[config.mk]
export PLATFORM = asap7
export DESIGN_NAME = cmp2_bist_ctrl
export DESIGN_NICKNAME = d
export VERILOG_FILES = /design/src/rtl/cmp2_pkg.sv /design/src/rtl/cmp2_bist_scoreboard.sv /design/src/rtl/cmp2_bist_ctrl.sv
export SDC_FILE = /design/constraint.sdc
export NUM_CORES = 1
export LEC_CHECK = 0
export BUFFER_PORTS_ARGS = -buffer_cell BUFx4_ASAP7_75t_R
export CAP_MARGIN = 20
export CORE_MARGIN = 1.2
export CORE_UTILIZATION = 51
export CORNER = TC
export CTS_CLUSTER_DIAMETER = 5
export DETAILED_ROUTE_END_ITERATION = 7
export PLACE_DENSITY_LB_ADDON = 0.05
export SETUP_SLACK_MARGIN = 30.0
export SYNTH_ARGS = -nofsm -noshare
export SYNTH_HDL_FRONTEND = slang
export SYNTH_SLANG_ARGS = --single-unit
[constraint.sdc]
# times in ps, capacitances in fF
create_clock -name clk -period 230 [get_ports clk]
set_input_delay 11.5 -clock clk [delete_from_list [all_inputs] [get_ports clk]]
set_output_delay 11.5 -clock clk [all_outputs]
set_load 1 [all_outputs]
[src/rtl/cmp2_pkg.sv]
// Shared types and reference function for the 2-bit comparator self-test.
package cmp2_pkg;

    localparam int unsigned CMP_MAX_W = 16;

    typedef enum logic [1:0] {
        ST_IDLE   = 2'd0,
        ST_SETTLE = 2'd1,
        ST_CHECK  = 2'd2,
        ST_DONE   = 2'd3
    } state_t;

    // Expected {gt,eq,lt} for an unsigned compare of a against b.
    function automatic logic [2:0] cmp_ref(input logic [CMP_MAX_W-1:0] a,
                                           input logic [CMP_MAX_W-1:0] b);
        return {a > b, a == b, a < b};
    endfunction

endpackage

[src/rtl/cmp2_bist_scoreboard.sv]
// Result checker: flags mismatching vectors, counts them and latches the first one.
module cmp2_bist_scoreboard
    import cmp2_pkg::*;
#(
    parameter int unsigned WIDTH = 2
) (
    input  logic               clk,
    input  logic               rst,
    input  logic               clear,
    input  logic               check_en,
    input  logic               finish,
    input  logic [WIDTH-1:0]   a,
    input  logic [WIDTH-1:0]   b,
    input  logic               dut_gt,
    input  logic               dut_eq,
    input  logic               dut_lt,
    output logic [2*WIDTH:0]   fail_count,
    output logic [WIDTH-1:0]   first_fail_a,
    output logic [WIDTH-1:0]   first_fail_b,
    output logic               pass
);

    localparam int unsigned VEC_W = 2 * WIDTH;
    localparam int unsigned FC_W  = VEC_W + 1;
    localparam logic [FC_W-1:0] FAIL_MAX = FC_W'(1 << VEC_W);

    logic fail_c;

    always_comb begin
        fail_c = check_en &&
                 ({dut_gt, dut_eq, dut_lt} != cmp_ref(CMP_MAX_W'(a), CMP_MAX_W'(b)));
    end

    always_ff @(posedge clk) begin
        if (rst || clear) begin
            fail_count   <= '0;
            first_fail_a <= '0;
            first_fail_b <= '0;
            pass         <= 1'b0;
        end else begin
            if (fail_c) begin
                if (fail_count != FAIL_MAX) begin
                    fail_count <= fail_count + FC_W'(1);
                end
                if (fail_count == '0) begin
                    first_fail_a <= a;
                    first_fail_b <= b;
                end
            end
            // Last vector is checked on the same edge that enters DONE.
            if (finish) begin
                pass <= (fail_count == '0) && !fail_c;
            end
        end
    end

endmodule

[src/rtl/cmp2_bist_ctrl.sv]
// Exhaustive self-test driver for the 2-bit comparator: sequences operands,
// waits a settle window, and hands each result to the scoreboard.
module cmp2_bist_ctrl
    import cmp2_pkg::*;
#(
    parameter int unsigned WIDTH         = 2,
    parameter int unsigned SETTLE_CYCLES = 2
) (
    input  logic               clk,
    input  logic               rst,
    input  logic               start,
    output logic [WIDTH-1:0]   a_out,
    output logic [WIDTH-1:0]   b_out,
    input  logic               dut_gt,
    input  logic               dut_eq,
    input  logic               dut_lt,
    output logic               busy,
    output logic               done,
    output logic               pass,
    output logic [2*WIDTH:0]   fail_count,
    output logic [WIDTH-1:0]   first_fail_a,
    output logic [WIDTH-1:0]   first_fail_b
);

    localparam int unsigned VEC_W = 2 * WIDTH;
    localparam int unsigned CNT_W = (SETTLE_CYCLES < 1) ? 1 : $clog2(SETTLE_CYCLES + 1);

    state_t            state, state_nxt;
    logic [VEC_W-1:0]  vec;
    logic [CNT_W-1:0]  settle_cnt;
    logic              start_run_c;
    logic              step_c;
    logic              check_c;
    logic              finish_c;

    always_ff @(posedge clk) begin
        if (rst) begin
            state <= ST_IDLE;
        end else begin
            state <= state_nxt;
        end
    end

    always_comb begin
        state_nxt   = state;
        start_run_c = 1'b0;
        step_c      = 1'b0;
        check_c     = 1'b0;
        finish_c    = 1'b0;
        case (state)
            ST_IDLE, ST_DONE: begin
                if (start) begin
                    start_run_c = 1'b1;
                    state_nxt   = ST_SETTLE;
                end
            end
            ST_SETTLE: begin
                if (settle_cnt == CNT_W'(1)) begin
                    state_nxt = ST_CHECK;
                end
            end
            ST_CHECK: begin
                check_c = 1'b1;
                if (vec == '1) begin
                    finish_c  = 1'b1;
                    state_nxt = ST_DONE;
                end else begin
                    step_c    = 1'b1;
                    state_nxt = ST_SETTLE;
                end
            end
            default: state_nxt = ST_IDLE;
        endcase
    end

    // Operands only move on the edge entering SETTLE; a is the outer loop.
    always_ff @(posedge clk) begin
        if (rst) begin
            vec        <= '0;
            settle_cnt <= '0;
            a_out      <= '0;
            b_out      <= '0;
            busy       <= 1'b0;
            done       <= 1'b0;
        end else begin
            if (start_run_c) begin
                vec            <= '0;
                settle_cnt     <= CNT_W'(SETTLE_CYCLES);
                {a_out, b_out} <= '0;
            end else if (step_c) begin
                vec            <= vec + VEC_W'(1);
                settle_cnt     <= CNT_W'(SETTLE_CYCLES);
                {a_out, b_out} <= vec + VEC_W'(1);
            end else if (state == ST_SETTLE) begin
                settle_cnt <= settle_cnt - CNT_W'(1);
            end
            busy <= (state_nxt == ST_SETTLE) || (state_nxt == ST_CHECK);
            done <= (state_nxt == ST_DONE);
        end
    end

    cmp2_bist_scoreboard #(
        .WIDTH (WIDTH)
    ) u_scoreboard (
        .clk          (clk),
        .rst          (rst),
        .clear        (start_run_c),
        .check_en     (check_c),
        .finish       (finish_c),
        .a            (a_out),
        .b            (b_out),
        .dut_gt       (dut_gt),
        .dut_eq       (dut_eq),
        .dut_lt       (dut_lt),
        .fail_count   (fail_count),
        .first_fail_a (first_fail_a),
        .first_fail_b (first_fail_b),
        .pass         (pass)
    );

endmodule
==> results.cfg, run 1 <==
[status]
status = complete, but fails checks
violations = setup timing

[final_layout]
drive_gt1_frac = 0.539
fillers = 174
n_antenna_cell = 0
area_growth_pct = 49.2
final_area_um2 = 27.4
stdcell_count = 261
nets = 226
final_core_util = 0.815

[global_routing]
grt_pass1_wl_um = 707
grt_usage = 0.0771
grt_max_degree = 12
globalRouteOverflowTotal = 0
first_global_vias = 1616

[logic_synthesis]
synth.avg_cell_area_um2 = 0.123
netlist_instances = 150
netlist_area_um2 = 18.4
ys_seq_area_frac = 0.317
syn_nets = 156
ys_types = 34
synth-async-reset-ratio = 0
ys_ff_latch = 20
yosys_warnings = 1
synth.most_common_cell = INVx1
synth_largest_area_cell = DFFHQNx1
synth_commonest_cells = 24 x INVx1, 20 x DFFHQNx1, 14 x AO21x1
ys.flop_type = DFFHQNx1
yosysTopAreaCellShare = 0.317
synthTopCellsByArea = DFFHQNx1 32%, AO21x1 6.7%, OR3x1 6.2%, AOI21x1 5.7%, INVx1 5.7%

[clock_tree]
clkTransAtPathRegs_ps = 36
cts.sinks = 20
cts_tree = done
numCtsBuffers = 3
clk_latency_ps = 47
h-tree-depth = 1
clk_path_buf_depth = 2
root_buffer = BUFx2

[timing]
slew_headroom = 0.825
hold_viol = 0
finalSetupViolations = 14
skew_ps = 3.82
min_period_over_period = 1.13
clock.fmax_mhz = 3860
period_needed_ps = 259
worstMarginPinSlew_ps = 56.2
fin_setup_tns_ps = -285
maxSlewViolCount = 0
fin_ws_ps = -28.8
rsz0062_at_grt = yes

[power_and_ir_drop]
total_power_mw = 0.202
p_leak_nw = 33.3
p_per_area_nw_per_um2 = 7350
ir_drop_uv = 2840

[run]
maxCapViolations = 0

[route]
wl_m3_um = 225
dr.pass1.iters = 2
drc = 0
wl_m4_um = 28
drt-initial-drc-count = 48
num_vias = 1642
via_per_inst = 6.29
highest_layer = M5
wl_per_cell_um = 1.58
ant_nets = 0
m2Wirelength_um = 147
wl_um = 412

[worst_setup_path]
crit_arrival_ps = 308
cp-end-kind = register
path_class = register to register
crit_fanout = 7
crit_required_ps = 279
start_kind = register

[place]
dp_cells = 243
dp_hpwl_um = 310
port_buffers = 21
place_area_um2 = 25.0
place.gp.congestion = 0.494

[floorplanning]
dieArea_um2 = 70.6
num_rows = 21
io_pins = 22
core-area_um2 = 33.7
die_h_um = 8.40
die_w_um = 8.40
start_util = 0.546

[min_path]
hold_path.class = input port to register
final timing paths:
path	from	endpoint	slack [ps]	cells after the start
worst min register to register	settle_cnt[1]	state[1]	75	2
worst max register to register	b_out[0]	u_scoreboard.first_fail_a[1]	-29	6
worst max-delay path	b_out[0]	u_scoreboard.first_fail_a[1]	-29	6
worst min-delay path	rst	state[0]	8	4
what timing repair did:
item                       in CTS  in global routing
pin swaps                      17                  4
setup endpoints to repair      21                 23
gates cloned                    2                  0
hold endpoints to repair        5                  0
hold buffers                    3                  0
setup buffers                   7                  2
gates resized for setup        18                  2
report_power, final:
group | total [mW] | leakage [nW] | switching, mW | internal, mW
clock | 0.0545 | 0.341 | 0.0330 | 0.0214
combinational | 0.0410 | 28.5 | 0.0194 | 0.0216
sequential | 0.106 | 4.41 | 0.00141 | 0.105
total | 0.202 | 33.3 | 0.0539 | 0.148
layout by cell type (no fill, tap or decap), drive strengths merged:
master  netlist  final
AND3          6      6
AO221         1      1
OA211         6      6
OR5           1      1
AO33          1      1
INV          27     27
AND2          3      4
AND4          4      4
AO31          3      4
OA21          4      4
DFFHQN       20     20
OR3          13     13
OR4           2      2
AOI21         9      9
NAND3         2      2
OAI21         1      1
OA31          1      1
XNOR2         3      3
AO32          2      2
AOI211        2      2
OR2           3      3
BUF           7     74
AO21         16     16
NOR2          6      6
AND5          1      1
NAND2         6      6
layer usage:
layer  GRT usage  vias to the layer above
M3         0.179                       93
M7             0                        -
M5        0.0187                        0
M6             0                        0
M1             -                      661
M2         0.155                      873
M4        0.0185                       15
per-stage QoR:
stage,setup WS (ps),hold WS (ps)
2_1_floorplan,-23.3,26.1
3_3_place_gp,-29.0,36.4
3_5_place_dp,-35.6,36.3
4_1_cts,-27.0,6.75
5_1_grt,-37.7,4.52
6_report,-28.8,7.85
area by class of cell:
| cell class | instances | area (µm²) | area share |
|---|---|---|---|
| repair buffers | 70 | 7.39 | 0.269 |
| well taps | 42 | 1.22 | 0.0446 |
| multi-input cells | 98 | 11.3 | 0.410 |
| inverters | 27 | 1.40 | 0.0510 |
| flip-flops and latches | 20 | 5.83 | 0.213 |
| clock buffers | 4 | 0.335 | 0.0122 |
kinds of logic (layout without fill, tap and decap cells):
group	after synthesis	in the layout	share of synthesized area
buffers and inverters	34	101	0.109
xor gates and xnor gates	3	3	0.0278
DFF	20	20	0.317
and+or+nand+nor	47	48	0.247
AOI/OAI and AO/OA	46	47	0.299
worst max-delay path, cell delays in order, from the launching register on:
cell	delay, ps
DFFHQNx1	64
BUFx6f	26
XNOR2x1	22
AND4x2	44
AO31x2	38
AOI211x1	28
OA211x2	39
sequential cells by signal, indices dropped and copies added (netlist names):
| register | cells |
|---|---|
| a_out | 2 |
| b_out | 1 |
| busy | 1 |
| done | 1 |
| settle_cnt | 2 |
| state | 2 |
| u_scoreboard.fail_count | 5 |
| u_scoreboard.first_fail_a | 2 |
| u_scoreboard.first_fail_b | 2 |
| u_scoreboard.pass | 1 |
| vec | 1 |
Note: power is estimated with default switching activity, not from simulation.
==> run 2: changes to the inputs <==
Settings changed: ABC_AREA set to 1, GPL_ROUTABILITY_DRIVEN set to 0.
==> run 2 against run 1 <==
The run still ends with setup timing unresolved. Clock-buffer cell count down 1. Cell count shrank 14%. Synthesized cell count down 8.7%. Sequential power hardly changed. First-iteration DRC count down 98%. Critical endpoint is now u_scoreboard.fail_count[2]. Largest cell class unchanged.
==> results.cfg, run 2 <==
[status]
status = complete, but fails checks
violations = setup timing

[logic_synthesis]
ys.flop_type = DFFHQNx1
netlist_instances = 137
yosysTopAreaCellShare = 0.334
ys_ff_latch = 20
ys_seq_area_frac = 0.334
syn_nets = 143
netlist_area_um2 = 17.5
yosys_warnings = 1
synth-async-reset-ratio = 0
synth_commonest_cells = 28 x INVx1, 20 x DFFHQNx1, 17 x AOI21x1
synthTopCellsByArea = DFFHQNx1 33%, AOI21x1 11%, NAND3x1 9.2%, OAI21x1 8.0%, INVx1 7.0%
synth.avg_cell_area_um2 = 0.128
synth_largest_area_cell = DFFHQNx1
ys_types = 24
synth.most_common_cell = INVx1

[final_layout]
largest_reg_flops = 5
fillers = 183
max_flop_register = u_scoreboard.fail_count
nets = 191
n_antenna_cell = 0
final_common_cell = INVx1
final_area_um2 = 24.1
area_growth_pct = 37.8
layout_common_cells = 21 x INVx1, 19 x DFFHQNx1, 19 x BUFx4
drive_gt1_frac = 0.475

[worst_setup_path]
crit_arrival_ps = 296
crit_fanout = 9
cp-end-kind = register
crit_required_ps = 264
path_class = register to register
start_kind = register

[clock_tree]
cts.sinks = 20
numCtsBuffers = 3
clk_latency_ps = 46
clkTransAtPathRegs_ps = 32
cts_tree = done
h-tree-depth = 1
root_buffer = BUFx2
clk_path_buf_depth = 2

[floorplanning]
start_util = 0.534
dieArea_um2 = 68.1
num_rows = 21
die_w_um = 8.25
die_h_um = 8.25
core-area_um2 = 32.8
io_pins = 22

[timing]
worstMarginPinSlew_ps = 53.5
fin_ws_ps = -31.9
hold_viol = 0
clock.fmax_mhz = 3820
holdWs_ps = 14.2
rsz0062_at_grt = yes
finalSetupViolations = 18
min_period_over_period = 1.14
period_needed_ps = 262
slew_headroom = 0.833
skew_ps = 4.37
maxSlewViolCount = 0

[route]
drt-initial-drc-count = 1
wl_per_cell_um = 1.44
num_vias = 1237
dr.pass1.iters = 3
ant_nets = 0
wl_um = 324
via_per_inst = 5.50
drc = 0

[power_and_ir_drop]
total_power_mw = 0.177
ir_drop_uv = 4960
p_leak_nw = 26.7
p_per_area_nw_per_um2 = 7340

[place]
port_buffers = 21
place_area_um2 = 22.4
dp_hpwl_um = 242

[min_path]
hold_path.class = input port to register

[global_routing]
grt_max_degree = 11
grt_pass1_wl_um = 548
globalRouteOverflowTotal = 0
grt_usage = 0.0628
first_global_vias = 1251

[run]
maxCapViolations = 0
[run 2: area by class of cell]
cell class | count | area [µm²] | share of cell area
repair buffers | 44 | 4.53 | 0.188
multi-input cells | 84 | 10.5 | 0.437
repair inverters | 1 | 0.0583 | 0.00242
well taps | 42 | 1.22 | 0.0508
flip-flops and latches | 20 | 5.85 | 0.243
inverters | 31 | 1.68 | 0.0696
clock buffers | 3 | 0.219 | 0.00908
[run 2: worst max-delay path, cell delays in order, from the launching register on]
cell	delay, ps
DFFHQNx1	73
INVx6	17
NOR2x2	16
OA21x2	27
XOR2x2	37
INVx2	9
AOI21x1	14
BUFx6f	26
NAND3x1	14
AOI21x1	14
[run 2: layer usage]
| metal | share of wire | vias to the layer above | wire (µm) | global-route usage |
|---|---|---|---|---|
| M1 | - | 531 | - | - |
| M2 | 0.38 | 654 | 122 | 0.128 |
| M3 | 0.52 | 39 | 170 | 0.136 |
| M4 | 0.056 | 13 | 18 | 0.0189 |
| M5 | 0.040 | 0 | 13 | 0.0209 |
| M6 | 0 | 0 | 0 | 0 |
| M7 | 0 | - | 0 | 0 |
[run 2: report_power, final]
part           leakage [nW]  internal (mW)  switching [mW]  total, mW
Clock                 0.205         0.0137          0.0302     0.0439
Sequential             4.46          0.105         0.00112      0.106
Combinational          22.0         0.0124          0.0147     0.0271
Total                  26.7          0.131          0.0460      0.177
[run 2: what timing repair did]
| item | 4_1_cts | 5_1_grt |
|---|---|---|
| endpoints found under the hold margin | 3 | 0 |
| endpoints found under the setup margin | 21 | 22 |
| setup buffers | 3 | 4 |
| hold buffers | 2 | 0 |
| resized for setup | 14 | 7 |
| cloned | 2 | 0 |
| pin swaps | 9 | 9 |
[run 2: path summary, 6_finish.rpt]
kind,from,cells after the start,slack [ps],end
worst max-delay path,vec[1],9,-32,u_scoreboard.fail_count[2]
worst min-delay path,rst,4,14,settle_cnt[1]
worst max register to register,vec[1],9,-32,u_scoreboard.fail_count[2]
worst min register to register,u_scoreboard.first_fail_b[1],3,62,u_scoreboard.first_fail_b[1]
[run 2: logic make-up (layout without fill, tap and decap cells)]
logic type | after synthesis | after routing | synth area share
simple gates | 40 | 40 | 0.261
compound gates | 37 | 37 | 0.246
buf+inv | 33 | 79 | 0.0942
flops | 20 | 20 | 0.334
xor+xnor | 7 | 7 | 0.0651
[run 2: stage by stage]
| stage | utilization | std cells | setup TNS (ps) | worst slack (ps) |
|---|---|---|---|---|
| after CTS | 0.716 | 221 | -292 | -31.2 |
| after floorplan | - | 137 | -328 | -34.7 |
| final | 0.735 | 225 | -340 | -31.9 |
| after detailed placement | 0.683 | 211 | -280 | -30.6 |
| after global placement | 0.683 | 211 | -246 | -26.8 |
| after global routing | 0.735 | 225 | -483 | -40.9 |
==> run 3: changes to the inputs <==
Settings changed: PLACE_DENSITY set to 0.77, PLACE_DENSITY_LB_ADDON 0.05 to not set, SLEW_MARGIN set to 40.
==> run 3 against run 2 <==
First-iteration DRC count increased to 15 times the previous value. Cell count is 2.2% higher. Clock-buffer cell count increased by 1. Sequential cell count is the same. Die area stayed put. The flow still finishes with violations (setup timing). Clock power is 21% higher.
==> results.cfg, run 3 (synthesis results as in run 2) <==
[final_layout]
area_growth_pct = 41.6
max_flop_register = u_scoreboard.fail_count
largest_reg_flops = 5
n_antenna_cell = 0
multi_input_area_um2 = 10.7
fillers = 171
final_core_util = 0.756
layout_common_cells = 20 x INVx1, 20 x DFFHQNx1, 19 x BUFx3, 19 x BUFx4, 17 x AOI21x1
regArea_um2 = 5.83
nets = 195
drive_gt1_frac = 0.495

[timing]
skew_ps = 4.45
worstMarginPinSlew_ps = 57.4
clock.fmax_mhz = 3720
period_needed_ps = 269
min_period_over_period = 1.17
holdWs_ps = 9.94
hold_viol = 0
maxSlewViolCount = 0
rsz0062_at_grt = yes
finalSetupViolations = 18
fin_ws_ps = -39.0
slew_headroom = 0.821

[route]
drt-initial-drc-count = 15
dr.pass1.iters = 3
wl_per_cell_um = 1.47
drc = 0
ant_nets = 0
num_vias = 1296
via_per_inst = 5.63
wl_um = 339

[power_and_ir_drop]
p_leak_nw = 28.0
p_per_area_nw_per_um2 = 7500
ir_drop_uv = 4510

[worst_setup_path]
cp-end-kind = register
r2r_slack_ps = -39
crit_fanout = 4
worstSetupStartpoint = vec[1]
crit_arrival_ps = 302
r2r_end = u_scoreboard.fail_count[3]
start_kind = register
crit_required_ps = 263
path_class = register to register
reg2reg_depth = 9
endpoint = u_scoreboard.fail_count[3]
r2r_start = vec[1]

[clock_tree]
cts_tree = done
clk_latency_ps = 47
cts.sinks = 20
clkTransAtPathRegs_ps = 35
numCtsBuffers = 3
clk_path_buf_depth = 2
root_buffer = BUFx2
h-tree-depth = 1

[status]
violations = setup timing
status = complete, but fails checks

[floorplanning]
die_h_um = 8.25
start_util = 0.534
dieArea_um2 = 68.1
io_pins = 22
core-area_um2 = 32.8
die_w_um = 8.25
num_rows = 21

[min_path]
min_from = rst
hold_path.class = input port to register

[global_routing]
grt_pass1_wl_um = 583
first_global_vias = 1285
grt_usage = 0.0664
grt_max_degree = 12
globalRouteOverflowTotal = 0

[run]
maxCapViolations = 0

[place]
port_buffers = 21
dp_hpwl_um = 258
[run 3: changes by cell type in the layout (fill, tap and decap cells not counted), sizes merged]
cell	previous run	this run
BUF	47	53
INV	32	31
[run 3: what timing repair did]
action | in CTS | in global routing
setup endpoints to repair | 21 | 25
pin swaps | 13 | 9
hold endpoints to repair | 4 | 0
setup buffers | 5 | 5
cloned | 1 | 0
hold buffers | 2 | 0
resized for setup | 19 | 4
[run 3: final cells by class]
class                           instances  share of cell area
Timing Repair Buffer                   49               0.202
Tap cell                               42              0.0495
Sequential cell                        20               0.236
Multi-Input combinational cell         84               0.431
Clock buffer                            4              0.0135
Inverter                               31              0.0689
[run 3: worst max-delay path, stage by stage, from the launching register on]
cell,delay [ps]
DFFHQNx1,76
INVx6,18
NOR2x2,15
OA21x2,29
XOR2x2,36
INVx2,8
AOI21x1,16
BUFx3,28
NAND3x1,13
AOI21x1,13
[run 3: how the worst min path moves through the flow]
stage,cells past startpoint,end,slack [ps]
5_1_grt,4,busy,8
3_3_place_gp,2,busy,34
6_report,4,state[0],10
2_1_floorplan,1,busy,6
3_5_place_dp,2,busy,34
4_1_cts,4,state[0],9
[run 3: report_power, final]
group	switching [mW]	internal [mW]
combinational	0.0142	0.0124
sequential	0.00113	0.105
clock	0.0319	0.0214
[run 3: per-layer routing]
| metal | track usage | part of all wire | vias up | routed length [µm] |
|---|---|---|---|---|
| M3 | 0.143 | 0.54 | 56 | 183 |
| M2 | 0.135 | 0.36 | 685 | 121 |
| M5 | 0.0266 | 0.038 | 0 | 13 |
| M6 | 0 | 0 | 0 | 0 |
| M7 | 0 | 0 | - | 0 |
| M1 | - | - | 540 | - |
| M4 | 0.0171 | 0.056 | 15 | 19 |
[run 3: through the flow]
step	instance area (µm²)	setup TNS, ps	instances	total power, mW	worst slack [ps]
finish	24.8	-449	230	0.186	-39.0
global route	24.8	-610	230	0.191	-48.8
floorplan	17.9	-328	137	0.128	-34.7
detailed placement	22.6	-304	213	0.135	-33.6
CTS	24.2	-333	225	0.187	-36.3
global placement	22.6	-259	213	0.135	-28.1
